[src/rtl/mc_sequencer.sv]
// ---------------------------------------------------------------------------
// mc_sequencer
//
// Multi-cycle control sequencer for the 8-bit microprocessor datapath.
// Each instruction is captured from IMEM into IR during FETCH and is then
// stepped through DECODE, EXEC and, depending on the opcode, MEM and/or WB.
// The datapath control strobes are Moore outputs of STATE and IR[7:6]. They
// are registered: each edge loads the strobe pattern of the state being
// entered. Free-run (RUN), single-step (STEP) and a sticky memory-timeout
// halt are supported.
//
// Opcodes (IR[7:6]): 00 add, 01 lw, 10 sw, 11 j
//
// Ports
//   CLK         in   1      system clock, rising edge
//   RST         in   1      synchronous reset, active-low
//   RUN         in   1      fetch continuously while high
//   STEP        in   1      one-cycle pulse, runs one instruction from IDLE
//   INSTR       in   8      IMEM output for the current PC
//   MEM_READY   in   1      data memory access complete (used in MEM only)
//   IR          out  8      latched instruction
//   PC_WE       out  1      load PC this cycle
//   PC_SRC      out  1      0 = PC+1, 1 = jump target from IR
//   REG_WE      out  1      register file write enable
//   MEM_TO_REG  out  1      writeback source select, 1 = memory read data
//   MEM_RE      out  1      data memory read strobe
//   MEM_WE      out  1      data memory write strobe
//   STATE       out  3      current sequencer state
//   INSTR_DONE  out  1      pulse in the last cycle of each instruction
//   RETIRE_CNT  out  CNT_W  instructions retired since reset (wraps)
//   ERR         out  1      sticky memory-timeout fault flag
// ---------------------------------------------------------------------------
module mc_sequencer #(
    parameter int MEM_WAIT_MAX = 15,
    parameter int CNT_W        = 8
) (
    input  logic             CLK,
    input  logic             RST,
    input  logic             RUN,
    input  logic             STEP,
    input  logic [7:0]       INSTR,
    input  logic             MEM_READY,
    output logic [7:0]       IR,
    output logic             PC_WE,
    output logic             PC_SRC,
    output logic             REG_WE,
    output logic             MEM_TO_REG,
    output logic             MEM_RE,
    output logic             MEM_WE,
    output logic [2:0]       STATE,
    output logic             INSTR_DONE,
    output logic [CNT_W-1:0] RETIRE_CNT,
    output logic             ERR
);

    typedef enum logic [2:0] {
        S_IDLE   = 3'd0,
        S_FETCH  = 3'd1,
        S_DECODE = 3'd2,
        S_EXEC   = 3'd3,
        S_MEM    = 3'd4,
        S_WB     = 3'd5,
        S_UNUSED = 3'd6,
        S_HALT   = 3'd7
    } state_t;

    localparam logic [1:0] OP_ADD = 2'b00;
    localparam logic [1:0] OP_LW  = 2'b01;
    localparam logic [1:0] OP_SW  = 2'b10;
    localparam logic [1:0] OP_J   = 2'b11;

    localparam logic [7:0] WAIT_LAST = 8'(MEM_WAIT_MAX - 1);

    state_t           state;
    state_t           nxt_state;
    logic [7:0]       nxt_ir;
    logic [7:0]       wait_cnt;
    logic [7:0]       nxt_wait;
    logic [CNT_W-1:0] nxt_retire;
    logic             nxt_err;
    logic             instr_end;
    logic             done_q;
    logic             sw_done;

    logic             nxt_pc_we;
    logic             nxt_pc_src;
    logic             nxt_reg_we;
    logic             nxt_mem_to_reg;
    logic             nxt_mem_re;
    logic             nxt_mem_we;
    logic             nxt_done;

    // Next-state logic. An instruction "ends" in EXEC for j, in MEM for sw
    // and in WB for add/lw; the end handling (retire count and the choice
    // between FETCH and IDLE) is shared below.
    always_comb begin
        nxt_state  = state;
        nxt_ir     = IR;
        nxt_wait   = wait_cnt;
        nxt_err    = ERR;
        nxt_retire = RETIRE_CNT;
        instr_end  = 1'b0;

        case (state)
            S_IDLE: begin
                if (RUN || STEP) begin
                    nxt_state = S_FETCH;
                end
            end
            S_FETCH: begin
                nxt_ir    = INSTR;
                nxt_state = S_DECODE;
            end
            S_DECODE: begin
                nxt_state = S_EXEC;
            end
            S_EXEC: begin
                case (IR[7:6])
                    OP_ADD: nxt_state = S_WB;
                    OP_LW,
                    OP_SW: begin
                        nxt_state = S_MEM;
                        nxt_wait  = 8'd0;
                    end
                    default: instr_end = 1'b1;
                endcase
            end
            S_MEM: begin
                if (MEM_READY) begin
                    if (IR[7:6] == OP_LW) begin
                        nxt_state = S_WB;
                    end else begin
                        instr_end = 1'b1;
                    end
                end else if (wait_cnt == WAIT_LAST) begin
                    nxt_state = S_HALT;
                    nxt_err   = 1'b1;
                end else begin
                    nxt_wait = wait_cnt + 8'd1;
                end
            end
            S_WB: begin
                instr_end = 1'b1;
            end
            S_HALT: begin
                nxt_state = S_HALT;
            end
            default: begin
                nxt_state = S_IDLE;
            end
        endcase

        if (instr_end) begin
            nxt_retire = RETIRE_CNT + CNT_W'(1);
            nxt_state  = RUN ? S_FETCH : S_IDLE;
        end
    end

    // Strobe pattern of the state about to be entered, so that the registered
    // outputs line up with STATE in the same cycle.
    always_comb begin
        nxt_pc_we      = 1'b0;
        nxt_pc_src     = 1'b0;
        nxt_reg_we     = 1'b0;
        nxt_mem_to_reg = 1'b0;
        nxt_mem_re     = 1'b0;
        nxt_mem_we     = 1'b0;
        nxt_done       = 1'b0;

        case (nxt_state)
            S_FETCH: begin
                nxt_pc_we = 1'b1;
            end
            S_EXEC: begin
                if (nxt_ir[7:6] == OP_J) begin
                    nxt_pc_we  = 1'b1;
                    nxt_pc_src = 1'b1;
                    nxt_done   = 1'b1;
                end
            end
            S_MEM: begin
                nxt_mem_re = (nxt_ir[7:6] == OP_LW);
                nxt_mem_we = (nxt_ir[7:6] == OP_SW);
            end
            S_WB: begin
                nxt_reg_we     = 1'b1;
                nxt_mem_to_reg = (nxt_ir[7:6] == OP_LW);
                nxt_done       = 1'b1;
            end
            default: begin
            end
        endcase
    end

    // Sequencer register. Reset wins over everything, including HALT.
    always_ff @(posedge CLK) begin
        if (!RST) begin
            state      <= S_IDLE;
            IR         <= 8'd0;
            wait_cnt   <= 8'd0;
            RETIRE_CNT <= '0;
            ERR        <= 1'b0;
            PC_WE      <= 1'b0;
            PC_SRC     <= 1'b0;
            REG_WE     <= 1'b0;
            MEM_TO_REG <= 1'b0;
            MEM_RE     <= 1'b0;
            MEM_WE     <= 1'b0;
            done_q     <= 1'b0;
        end else begin
            state      <= nxt_state;
            IR         <= nxt_ir;
            wait_cnt   <= nxt_wait;
            RETIRE_CNT <= nxt_retire;
            ERR        <= nxt_err;
            PC_WE      <= nxt_pc_we;
            PC_SRC     <= nxt_pc_src;
            REG_WE     <= nxt_reg_we;
            MEM_TO_REG <= nxt_mem_to_reg;
            MEM_RE     <= nxt_mem_re;
            MEM_WE     <= nxt_mem_we;
            done_q     <= nxt_done;
        end
    end

    // A store finishes in whichever MEM cycle sees MEM_READY, which cannot
    // be known a cycle ahead, so that one completion is decoded directly.
    assign sw_done    = (state == S_MEM) && (IR[7:6] == OP_SW) && MEM_READY;
    assign INSTR_DONE = done_q || sw_done;
    assign STATE      = state;

endmodule

[config.mk]
export PLATFORM = ihp-sg13g2
export DESIGN_NAME = mc_sequencer
export DESIGN_NICKNAME = d
export VERILOG_FILES = /design/src/rtl/mc_sequencer.sv
export SDC_FILE = /design/constraint.sdc
export NUM_CORES = 1
export LEC_CHECK = 0
export BUFFER_PORTS_ARGS = -buffer_cell sg13g2_buf_2
export CAP_MARGIN = 10
export CORE_UTILIZATION = 50
export DETAILED_ROUTE_END_ITERATION = 12
export GPL_TIMING_DRIVEN = 0
export HOLD_SLACK_MARGIN = 0.05
export PLACE_DENSITY = 0.77
export SLEW_MARGIN = 20
export SYNTH_ARGS = -nofsm -noshare
export SYNTH_HDL_FRONTEND = slang
export SYNTH_SLANG_ARGS = --single-unit
[constraint.sdc]
create_clock -name CLK -period 1.1 [get_ports CLK]
set_input_delay 0.165 -clock CLK [delete_from_list [all_inputs] [get_ports CLK]]
set_output_delay 0.165 -clock CLK [all_outputs]
set_load 0.02 [all_outputs]
Word-level counts from Yosys, hierarchy flattened
Index checks and enable logic that the tools add are counted.

Reduce and logical (&&, ||, !) cells: 14. Multiplexer cells: 21. Bitwise logic cells: 1. Eq/ne operators: 19. Add/sub/neg operators: 2.

Operator list (count): $mux 8 (4); $pmux 3 s7 (1); $add 8x1->8 const B (2); $pmux 8 s2 (1); $eq 3x3->1 const B (5); $mux 3 (5); $eq 3x2->1 const B (3); $eq 8x4->1 const B (1); $eq 2x2->1 const B (3); $eq 3x1->1 const B (2); $mux 1 (6); $ne 2x2->1 const B (3); $pmux 3 s2 (1); $reduce_and 2->1 (3); $eq 2x1->1 const B (2); $pmux 1 s2 (2); $reduce_and 4->1 (1); $logic_not 3->1 (1); $pmux 1 s3 (1); $reduce_and 3->1 (1); $reduce_or 3->1 (1); $logic_and 1x1->1 (2); $logic_not 2->1 (1); $logic_or 1x1->1 (2); 3 further kinds (3).

Output and inout bits: 27. Logic and storage cells: 70. Flip-flop bits (word level): 35. Bits of input ports: 13.

Logic depth before layout (Yosys ltp)
Gate-level depths: netlist of the first run.

Depth after elaboration: 7. Gate-level depth with buffers: 7. Mapped depth without buffers: 6.

Worst setup path before layout of the first run
Ideal clock, no wire load.

Kind: reg-to-reg. Start point: register state[1], in the netlist STATE[1]. End point: register done_q. Setup slack: -83 ps. Clock period less this slack: 1183 ps. Stages on the path, launching flop included: 8. Arrival time: 1061 ps. Library setup time: 122 ps. Path buffers: 1. Required time: 978 ps. Cells stage by stage: dfrbpq_1 > buf_16 > nand2b_1 > o21ai_1 > a21oi_2 > o21ai_1 > nor4_2 > or2_2.

Cells in the longest elaborated chain, start to end: 6. Elaborated cells between the ends (all ways): 21. Classes of those cells: eq/ne (9); mux (11); reduce/logical (1).

RTL lines: start: declaration (RTL line 74) `state_t state;`; start signal: assignment (RTL line 211) `state <= nxt_state;`; $mux 3, on equally long branches (RTL line 135, 130); $mux 3 (RTL line 129) `if (MEM_READY) begin`; $pmux 3 s7 (RTL line 104) `case (state)`; $mux 3 (RTL line 153) `if (instr_end) begin`; $eq 3x3->1 / $eq 3x2->1 (equally long branches) (RTL line 170) `case (nxt_state)`; $pmux 1 s2 * (RTL line 170); end signal: assignment (RTL line 222) `done_q <= nxt_done;`; end: declaration (RTL line 82) `logic done_q;`.

Every way passes the cells marked *; elsewhere a longest branch is shown, timed or not. A chain may end at the register's enable or synchronous reset.

Worst setup path in the final report of the first run
Start point: register state[1], in the netlist STATE[1]. End point: register MEM_TO_REG.

Cells in the longest elaborated chain, start to end: 6. Elaborated cells between the ends (all ways): 19. Classes of those cells: eq/ne (8); mux (9); reduce/logical (2).

RTL lines: $mux 3, on equally long branches (RTL line 135, 130); $mux 3 (RTL line 129); $pmux 3 s7 (RTL line 104); $mux 3 (RTL line 153); $eq 3x3->1 (RTL line 170); $reduce_and 2->1 (no line); end signal: assignment (RTL line 219) `MEM_TO_REG <= nxt_mem_to_reg;`; end: declaration (RTL line 47) `output logic MEM_TO_REG,`.

Parallel ways exist; a longest one is shown, timed or not.

==> summary.md, run 1 <==
| Metric | Value |
|---|---|
| Layout cell share with drive strength beyond 1 | `a little under a third` |
| PD cells | `between 600 and 700 nW/um^2` |
| Antenna Cells | `0` |
| CTS buffer count | `9` |
| Startpoint types | `flop` |
| Count of cell types in the netlist | `34` |
| Final-report setup violation count | `25` |
| DP Area | `between 4000 and 5000 sq um` |
| First-pass GRT wire length | `10300 microns` |
| Critical Path Sink Type | `flop` |
| Final Skew | `between 0.008 and 0.009 ns` |
| Clock buffer depth | `2` |
| CP Class | `reg2reg` |
| RD Place Congestion | `approximately 0.49` |
| Total track usage | `around 6.7%` |
| Cell area after synthesis | `3430 sq um` |
| Full die area | `13900 sq um` |
| CP max FO | `7` |
| Vias per inst | `5.20` |
| Hold Crit Class | `in2reg` |
| IO Pins | `40` |
| Hold buffers post-CTS | `0` |
| Post-synthesis instance total | `slightly below 200` |
| Antenna Nets Post-Route | `0` |
| Die width | `~120 microns` |
| Synth Register Bits | `35` |
| # Taps | `0` |
| Die Ht | `approximately 120 microns` |
| Vias in the first global route | `between 1500 and 2000` |
| Worst EP required | `between 1 and 1.5 ns` |
| Largest net degree at the start of global routing | `9` |
| Seq/Total Area, Yosys | `between 40% and 50%` |
| Final WL | `approximately 6800 microns` |
| DRC | `0` |
| CP Cell Sequence | `buf_8 -> buf_1 -> and2_2 -> buf_2 -> nand2b_1 -> o21ai_1 -> nand2_1 -> nor4_2 -> nor2b_1` |
| Metal4 wire len | `around 370 microns` |
| H-tree depth | `3` |
| DRT iter0 DRCs | `between 100 and 150` |
| Clk Latency, worst-skew pair | `around 0.22 ns` |
| Max-fanout violation count | `0` |
| Vias | `roughly 1700` |
| Fmax | `0.813 GHz` |
| CTS tree | `done` |
| CP max stage cell | `dfrbpq_2` |
| Max Cap Violations | `0` |
| Synth-to-Final Area Change | `37.4%` |
| Worst stage delay on the critical path | `approximately 0.2 ns` |
| Site row count | `21` |
| Synth Warn # | `1` |
| Relative slew slack | `between 80% and 90%` |
| Metal3 WL post-DR | `2710 microns` |
| P_leak | `147 nW` |
| PortBufs | `38` |
| Min Tclk post-route | `roughly 1.2 ns` |
| Post-DP HPWL | `around 4500 microns` |
| Clock sinks | `35` |
| Slew @ Worst Pin | `0.267 ns` |
| Final hold vios | `0` |
| Tcrit/Tclk final | `112%` |
| Average size of a mapped cell | `about 17 sq um` |
| Metal2 WL | `between 3000 and 4000 microns` |
| Core area | `between 6000 and 7000 sq um` |
| Starting Density | `between 50 and 60%` |
| Total grt overflow | `0` |
| VDD IR max | `a little under 6 mV` |
| Nets | `about 330` |
| Final setup margin | `-0.130 ns` |
| Slew Limit Fails | `0` |
| Initial antenna violation count | `0` |
| Setup repair after global routing missed its margin | `yes` |
| Failing checks | `negative setup slack` |
| Critical path arrival | `roughly 1.3 ns` |
| Root Buffer | `buf_4` |
| Status | `finished, violations left` |
| Wire length per cell | `~21 microns` |
| Highest routed layer | `Metal4` |
| Cell area after layout | `about 4700 sq um` |
| Setup TNS | `-2.02 ns` |
| TritonRoute pass-1 iters | `4` |
| Clock transition at path regs | `around 0.050 ns` |
worst paths after layout:
check / start / to / depth (start not counted) / slack, ns
worst max-delay path: STATE[1] / MEM_TO_REG / 9 / -0.13
worst min-delay path: RST / IR[7] / 3 / 0.15
worst max register to register: STATE[1] / MEM_TO_REG / 9 / -0.13
worst min register to register: ERR / ERR / 2 / 0.30
layout by cell type (no fill, tap or decap), types with 7 or more instances in the layout:
master    synthesis  layout
nor2_1           19      17
o21ai_1          15      15
nand2_1          13       8
buf_2             0      41
tiehi             1      35
and2_1           14      13
buf_1             3      31
a21oi_1          10       7
mux2_1            8       8
inv_1             8      13
nand2b_1          8       7
dfrbpq_1         35      30
buf_4             2      14
nand3b_1          7       7
worst max-delay path: cells and delay by family, from the launching register on:
kind                   cells  cell delay, ns
AND/OR/NAND/NOR            5            0.60
AO/OA/AOI/OAI              1            0.06
buffers and inverters      3            0.25
flip-flops                 1            0.20
final cells by class:
| type | instances | area [sq um] |
|---|---|---|
| fillers | 304 | 1830 |
| clock inverters | 5 | 27.2 |
| plain buffers | 5 | 67.1 |
| inverters | 8 | 43.5 |
| flip-flops and latches | 35 | 1720 |
| multi-input cells | 146 | 1640 |
| clock buffers | 9 | 131 |
| repair buffers | 80 | 835 |
| tie cells | 35 | 254 |
synth_stat cells:
| cell | number | share of area [%] |
|---|---|---|
| nor2b_1 | 5 | 1.3 |
| nand3_1 | 3 | 0.79 |
| nand3b_1 | 7 | 2.6 |
| nor3_1 | 7 | 1.8 |
| buf_4 | 2 | 0.85 |
| tiehi | 1 | 0.21 |
| or3_1 | 3 | 1.1 |
| a21oi_1 | 10 | 2.6 |
| buf_8 | 3 | 2.1 |
| and2_1 | 14 | 3.7 |
| xnor2_1 | 5 | 2.1 |
| mux2_1 | 8 | 4.2 |
| buf_1 | 3 | 0.63 |
| nor4_2 | 1 | 0.63 |
| and4_1 | 1 | 0.42 |
| nor2b_2 | 1 | 0.37 |
| a221oi_1 | 1 | 0.42 |
| nand2_1 | 13 | 2.7 |
| buf_16 | 1 | 1.3 |
| a22oi_1 | 4 | 1.3 |
| nand2b_1 | 8 | 2.1 |
| a21o_1 | 2 | 0.74 |
| inv_1 | 8 | 1.3 |
| nor2_1 | 19 | 4.0 |
| nand4_1 | 1 | 0.32 |
| xor2_1 | 4 | 1.7 |
| dfrbpq_1 | 35 | 50 |
| nor4_1 | 4 | 1.3 |
| or2_1 | 3 | 0.79 |
| nand2b_2 | 2 | 0.85 |
| or2_2 | 2 | 0.63 |
| o21ai_1 | 15 | 4.0 |
| a21oi_2 | 1 | 0.42 |
| and3_1 | 2 | 0.74 |
metal layers:
metal | GRT usage (%) | vias to the layer above
Metal4 | 0.513 | 0
Metal2 | 17.2 | 700
Metal1 | - | 915
Metal5 | 0 | -
Metal3 | 10.0 | 66
sequential cells by signal, summed over array words and instances (netlist names):
name        flops
RETIRE_CNT      8
PC_SRC          1
REG_WE          1
MEM_WE          1
done_q          1
IR              8
PC_WE           1
MEM_TO_REG      1
MEM_RE          1
STATE           3
ERR             1
wait_cnt        8
per-stage QoR:
step / setup slack, ns / hold slack [ns] / power, mW / std cells / utilization (%)
after detailed placement: -0.327 / 0.298 / 2.50 / 281 / 62.7
after global placement: -0.127 / 0.285 / 2.48 / 271 / 61.6
final: -0.130 / 0.151 / 3.25 / 323 / 72.0
after floorplan: -0.0220 / 0.286 / 2.34 / 233 / -
after global routing: -0.236 / 0.145 / 3.40 / 323 / 72.0
after CTS: -0.102 / 0.140 / 3.19 / 309 / 68.7
cells by family after synthesis:
logic type                Yosys count  share of synthesized area, %
DFF                                35                          49.9
buffers and inverters              17                          6.13
muxes                               8                          4.23
other                               1                         0.211
xor gates and xnor gates            9                          3.80
and+or+nand+nor                    96                          26.3
AOI/OAI and AO/OA                  33                          9.45
power by group:
part / switching [mW] / internal, mW
Clock: 0.309 / 0.313
Combinational: 0.364 / 0.397
Sequential: 0.0326 / 1.84
timing repair:
| action | in CTS | in global routing |
|---|---|---|
| setup buffers | 18 | 15 |
| resized for setup | 35 | 16 |
| pin swaps | 16 | 18 |
| setup endpoints to repair | 34 | 32 |
Note: power is estimated with default switching activity, not from simulation.
==> inputs of run 2 (changes only) <==
--- a/config.mk
+++ b/config.mk
@@ -8,6 +8,7 @@
 export BUFFER_PORTS_ARGS = -buffer_cell sg13g2_buf_2
 export CAP_MARGIN = 10
-export CORE_UTILIZATION = 50
+export CORE_UTILIZATION = 52
 export DETAILED_ROUTE_END_ITERATION = 12
+export GPL_ROUTABILITY_DRIVEN = 0
 export GPL_TIMING_DRIVEN = 0
 export HOLD_SLACK_MARGIN = 0.05
==> constraint.sdc (replaced) <==
create_clock -name CLK -period 1.4 [get_ports CLK]
set_input_delay 0.14 -clock CLK [delete_from_list [all_inputs] [get_ports CLK]]
set_output_delay 0.14 -clock CLK [all_outputs]
set_load 0.02 [all_outputs]
==> run 2 against run 1 <==
Against the previous run:
- the flow now finishes without violations
- first-iteration DRC count decreased by 36%
- global-route usage decreased by 0.44 points
- sequential cell count unchanged
- non-clock buffer count decreased by 26
- via count decreased by 5.7%
- total power decreased by 24%
==> summary.md, run 2 (synthesized netlist as in run 1, its figures left out) <==
| Metric | Value |
|---|---|
| Status | `complete, no violations (was finished, violations left)` |
| CP Class | `reg2reg (unchanged)` |
| Vias in the first global route | `1623 (was 1692)` |
| Synth-to-Final Area Change | `26.7% (was 37.4%)` |
| Comb power frac | `20.8% (was 23.4%)` |
| WP buf/inv | `2 (was 3)` |
| Most common cell after layout, fill and taps aside | `buf_2 (unchanged)` |
| Wire length per cell | `20.1 microns (was 21.1 microns)` |
| Post-DP HPWL | `4470 microns (was 4490 microns)` |
| Final WL | `5970 microns (was 6820 microns)` |
| PortBufs | `38 (unchanged)` |
| Critical path arrival | `1.42 ns (was 1.33 ns)` |
| Root Buffer | `buf_4 (unchanged)` |
| Slew @ Worst Pin | `0.270 ns (was 0.267 ns)` |
| Sequential power share | `59.7% (was 57.5%)` |
| Full die area | `13500 sq um (was 13900 sq um)` |
| Fmax | `0.757 GHz (was 0.813 GHz)` |
| Top delay family on crit path | `simple AND/OR/NAND/NOR gates (unchanged)` |
| Site row count | `21 (unchanged)` |
| Hold path startpoint | `RST (unchanged)` |
| CTS buffer count | `9 (unchanged)` |
| Total track usage | `6.24% (was 6.69%)` |
| Slew Limit Fails | `0 (unchanged)` |
| Register area | `1720 sq um (about the same)` |
| PD cells | `565 nW/um^2 (was 690 nW/um^2)` |
| Internal | `1.95 mW (was 2.55 mW)` |
| Commonest non-fill, non-tap cells in the layout | `44 x buf_2, 35 x tiehi, 33 x dfrbpq_1 (was 41 x buf_2, 35 x tiehi, 31 x buf_1)` |
| Clock buffer depth | `2 (unchanged)` |
| Max Cap Violations | `0 (unchanged)` |
| Fillers | `317 (was 304)` |
| CP startpoint | `IR[6] (was STATE[1])` |
| VDD IR max | `6.00 mV (was 5.84 mV)` |
| CP max FO | `8 (was 7)` |
| Initial antenna violation count | `0 (unchanged)` |
| Setup repair after global routing missed its margin | `no (was yes)` |
| DRC | `0 (unchanged)` |
| Switching fraction of total power | `20.6% (was 21.7%)` |
| P_leak | `152 nW (was 147 nW)` |
| Die width | `116 microns (was 118 microns)` |
| TritonRoute pass-1 iters | `4 (unchanged)` |
| Antenna Nets Post-Route | `0 (unchanged)` |
| Multi-input gate area | `1550 sq um (was 1640 sq um)` |
| Antenna Cells | `0 (unchanged)` |
| Starting Density | `53.7% (was 52.4%)` |
| Die Ht | `116 microns (was 118 microns)` |
| Worst stage delay on the critical path | `0.21 ns (was 0.20 ns)` |
| CP Cell Sequence | `buf_8 -> buf_2 -> xor2_1 -> nand3b_1 -> a22oi_1 -> nand2b_2 -> or3_1 -> a21oi_1 (was buf_8 -> buf_1 -> and2_2 -> buf_2 -> nand2b_1 -> o21ai_1 -> nand2_1 -> nor4_2 -> nor2b_1)` |
| Tcrit/Tclk final | `94.3% (was 112%)` |
| Final Skew | `0.00511 ns (was 0.00812 ns)` |
| Hold slack | `0.132 ns (was 0.151 ns)` |
| Final setup margin | `0.0792 ns (was -0.130 ns)` |
| Hold Crit Class | `in2reg (unchanged)` |
| Worst EP required | `1.50 ns (was 1.20 ns)` |
| Vias per inst | `5.34 (was 5.20)` |
| Layout cell share with drive strength beyond 1 | `25.9% (was 30.0%)` |
| Relative slew slack | `89.2% (was 89.4%)` |
| First-pass GRT wire length | `9480 microns (was 10300 microns)` |
| Total grt overflow | `0 (unchanged)` |
| Clock transition at path regs | `0.04 ns (was 0.05 ns)` |
| Final-report setup violation count | `0 (was 25)` |
| Final hold vios | `0 (unchanged)` |
| Core area | `6400 sq um (was 6550 sq um)` |
| Largest net degree at the start of global routing | `9 (unchanged)` |
| CTS tree | `done (unchanged)` |
| # Taps | `0 (unchanged)` |
| Clk Latency, worst-skew pair | `0.22 ns (about the same)` |
| Vias | `1586 (was 1681)` |
| Max-fanout violation count | `0 (unchanged)` |
| Biggest regs | `IR x8, RETIRE_CNT x8, wait_cnt x8 (unchanged)` |
| Nets | `307 (was 333)` |
| Worst R2R Start | `IR[6] (was STATE[1])` |
| Startpoint types | `flop (unchanged)` |
| Clock sinks | `35 (unchanged)` |
| Clk pwr share | `19.5% (was 19.1%)` |
| CP max stage cell | `dfrbpq_1 (was dfrbpq_2)` |
| NetSw | `0.506 mW (was 0.705 mW)` |
| IO Pins | `40 (unchanged)` |
| Min Tclk post-route | `1.32 ns (was 1.23 ns)` |
| Worst slack at placement | `-0.0575 ns (was -0.327 ns)` |
| Critical Path Sink Type | `flop (unchanged)` |
| DRT iter0 DRCs | `76 (was 118)` |
| H-tree depth | `3 (unchanged)` |
-- run 2: path summary, 6_finish.rpt --
check	end	slack, ns	cells after the start
worst max-delay path	wait_cnt[3]	0.08	8
worst min-delay path	wait_cnt[6]	0.13	3
worst max register to register	wait_cnt[3]	0.08	8
worst min register to register	ERR	0.31	2
-- run 2: worst min-delay path, stage by stage --
cell and delay [ns]:
buf_4 0.08, nand3b_1 0.05, o21ai_1 0.05
-- run 2: power by group through the flow --
stage / combinational [mW] / sequential, mW / clock (mW)
2_1_floorplan: 0.317 / 1.52 / 0
3_3_place_gp: 0.459 / 1.48 / 0
3_5_place_dp: 0.481 / 1.48 / 0
4_1_cts: 0.490 / 1.46 / 0.495
5_1_grt: 0.554 / 1.47 / 0.545
6_report: 0.513 / 1.47 / 0.478
-- run 2: layout make-up --
type	count	area share, %
Clock buffer	9	3.00
Sequential cell	35	39.5
Inverter	8	1.00
Multi-Input combinational cell	146	35.7
Tie cell	35	5.84
Clock inverter	5	0.626
Buffer	8	3.67
Timing Repair Buffer	51	10.7
-- run 2: through the flow --
step           instances  total power, mW  TNS, ns  utilization, %  instance area (sq um)
4_1_cts              296             2.45        0            66.8                   4280
3_5_place_dp         281             1.96   -0.156            64.0                   4100
5_1_grt              297             2.57        0            68.0                   4350
2_1_floorplan        233             1.84        0               -                   3680
6_report             297             2.46        0            68.0                   4350
3_3_place_gp         271             1.94        0            62.9                   4030
-- run 2: timing repair --
item,CTS,global route
hold buffers,0,0
hold endpoints to repair,0,0
setup buffers,1,2
endpoints found under the setup margin,6,16
resized for setup,5,14
pin swaps,1,8
-- run 2: per-layer routing --
metal,up-vias,global-route usage [%],wire length (microns)
Metal1,861,-,-
Metal2,696,17.3,3400
Metal3,29,8.79,2400
Metal4,0,0,159
Metal5,-,0,0
==> inputs of run 3 (changes only) <==
==> constraint.sdc (replaced) <==
create_clock -name CLK -period 1.4 [get_ports CLK]
set_input_delay 0.35 -clock CLK [delete_from_list [all_inputs] [get_ports CLK]]
set_output_delay 0.35 -clock CLK [all_outputs]
set_load 0.02 [all_outputs]
==> run 3 against run 2 <==
Against the previous run:
- die area unchanged
- global-route usage increased by 0.052 points
- clock-buffer cell count unchanged
- combinational power decreased by 3%
- critical path type is now reg2out
- critical endpoint is now INSTR_DONE
- largest power group unchanged
==> summary.md, run 3 (synthesized netlist as in run 1, its figures left out) <==
| Metric | Value |
|---|---|
| Hold Crit Class | `reg2reg (was in2reg)` |
| CTS tree | `done (unchanged)` |
| Clk Latency, worst-skew pair | `0.22 ns (about the same)` |
| DRT iter0 DRCs | `82 (was 76)` |
| Setup TNS | `0 ns (unchanged)` |
| Die width | `116 microns (unchanged)` |
| Min Tclk post-route | `1.38 ns (was 1.32 ns)` |
| Hold buffers post-CTS | `0 (unchanged)` |
| Relative slew slack | `89.6% (was 89.2%)` |
| Worst EP required | `1.05 ns (was 1.50 ns)` |
| Starting Density | `53.7% (unchanged)` |
| P_leak | `152 nW (about the same)` |
| Core area | `6400 sq um (unchanged)` |
| Initial antenna violation count | `0 (unchanged)` |
| VDD IR max | `5.91 mV (was 6.00 mV)` |
| Total track usage | `6.30% (was 6.24%)` |
| Layout cell share with drive strength beyond 1 | `23.2% (was 25.9%)` |
| TritonRoute pass-1 iters | `4 (unchanged)` |
| Slew @ Worst Pin | `0.262 ns (was 0.270 ns)` |
| Non-Filler Instances | `302 (was 297)` |
| Vias in the first global route | `1625 (was 1623)` |
| Total grt overflow | `0 (unchanged)` |
| Startpoint types | `flop (unchanged)` |
| PD cells | `562 nW/um^2 (was 565 nW/um^2)` |
| PortBufs | `38 (unchanged)` |
| H-tree depth | `3 (unchanged)` |
| IO Pins | `40 (unchanged)` |
| Most common cell after layout, fill and taps aside | `buf_2 (unchanged)` |
| Final Skew | `0.00560 ns (was 0.00511 ns)` |
| Tcrit/Tclk final | `98.9% (was 94.3%)` |
| Nets | `312 (was 307)` |
| CP max FO | `6 (was 8)` |
| Slew Limit Fails | `0 (unchanged)` |
| # Taps | `0 (unchanged)` |
| Largest net degree at the start of global routing | `9 (unchanged)` |
| CTS buffer count | `9 (unchanged)` |
| Full die area | `13500 sq um (unchanged)` |
| Fillers | `314 (was 317)` |
| First-pass GRT wire length | `9550 microns (was 9480 microns)` |
| Fmax | `0.722 GHz (was 0.757 GHz)` |
| Site row count | `21 (unchanged)` |
| Placed cells | `281 (unchanged)` |
| Vias | `1597 (was 1586)` |
| Final WL | `5960 microns (was 5970 microns)` |
| Final hold vios | `0 (unchanged)` |
| Final-report setup violation count | `0 (unchanged)` |
| Setup repair after global routing missed its margin | `yes (was no)` |
| Critical path arrival | `1.03 ns (was 1.42 ns)` |
| Antenna Nets Post-Route | `0 (unchanged)` |
| Antenna Cells | `0 (unchanged)` |
| Root Buffer | `buf_4 (unchanged)` |
| Post-DP HPWL | `4470 microns (unchanged)` |
| Vias per inst | `5.29 (was 5.34)` |
| Clock buffer depth | `2 (unchanged)` |
| Wire length per cell | `19.7 microns (was 20.1 microns)` |
| CP Class | `reg2out (was reg2reg)` |
| Status | `complete, no violations (unchanged)` |
| DRC | `0 (unchanged)` |
| Clock transition at path regs | `0.04 ns (about the same)` |
| Final core occ | `67.9% (was 68.0%)` |
| Max-fanout violation count | `0 (unchanged)` |
| Critical Path Sink Type | `primary output (was flop)` |
| Clock sinks | `35 (unchanged)` |
| Die Ht | `116 microns (unchanged)` |
| Biggest regs | `IR x8, RETIRE_CNT x8, wait_cnt x8 (unchanged)` |
| Max Cap Violations | `0 (unchanged)` |
| Synth-to-Final Area Change | `26.6% (was 26.7%)` |
| Commonest non-fill, non-tap cells in the layout | `38 x buf_2, 35 x tiehi, 32 x dfrbpq_1 (was 44 x buf_2, 35 x tiehi, 33 x dfrbpq_1)` |
## run 3: metal layers
metal,global-route usage (%),wire (microns),vias up
Metal1,-,-,876
Metal2,17.6,3400,693
Metal3,8.79,2370,28
Metal4,0,195,0
Metal5,0,0,-
## run 3: final timing paths
check / from / end / slack (ns) / cells after the start
setup / recovery: STATE[1] / INSTR_DONE / 0.02 / 6
hold / removal: ERR / ERR / 0.31 / 2
setup reg to reg: STATE[0] / wait_cnt[3] / 0.07 / 8
hold reg to reg: ERR / ERR / 0.31 / 2
## run 3: power by group
group,internal [mW],switching (mW)
registers,1.44,0.0255
clock network,0.246,0.232
logic,0.252,0.247
total,1.94,0.504
## run 3: cell type report
cell class,instances,area [sq um],area share [%]
repair buffers,58,553,12.7
clock buffers,9,131,3.00
multi-input cells,146,1530,35.2
plain buffers,6,90.7,2.09
inverters,8,43.5,1.00
flip-flops and latches,35,1720,39.5
clock inverters,5,27.2,0.626
tie cells,35,254,5.84
## run 3: through the flow
stage	setup slack (ns)	hold slack, ns	cell area [sq um]	total power, mW
finish	0.0154	0.306	4350	2.45
global placement	0.0576	0.285	4030	1.94
floorplan	0.159	0.286	3680	1.84
CTS	-0.0342	0.319	4290	2.46
detailed placement	-0.0575	0.305	4100	1.96
global route	-0.0800	0.329	4350	2.56
## run 3: worst max-delay path, cell delays in order (launching register included)
cell and delay (ns):
dfrbpq_2 0.20, buf_8 0.08, nand2b_2 0.10, nand2b_2 0.11, nor3_2 0.11, or2_1 0.12
buf_8 0.08
## run 3: repair_timing
action / in CTS / in global routing
pin swaps: 2 / 3
endpoints found under the setup margin: 6 / 15
setup buffers: 3 / 7
gates resized for setup: 8 / 11
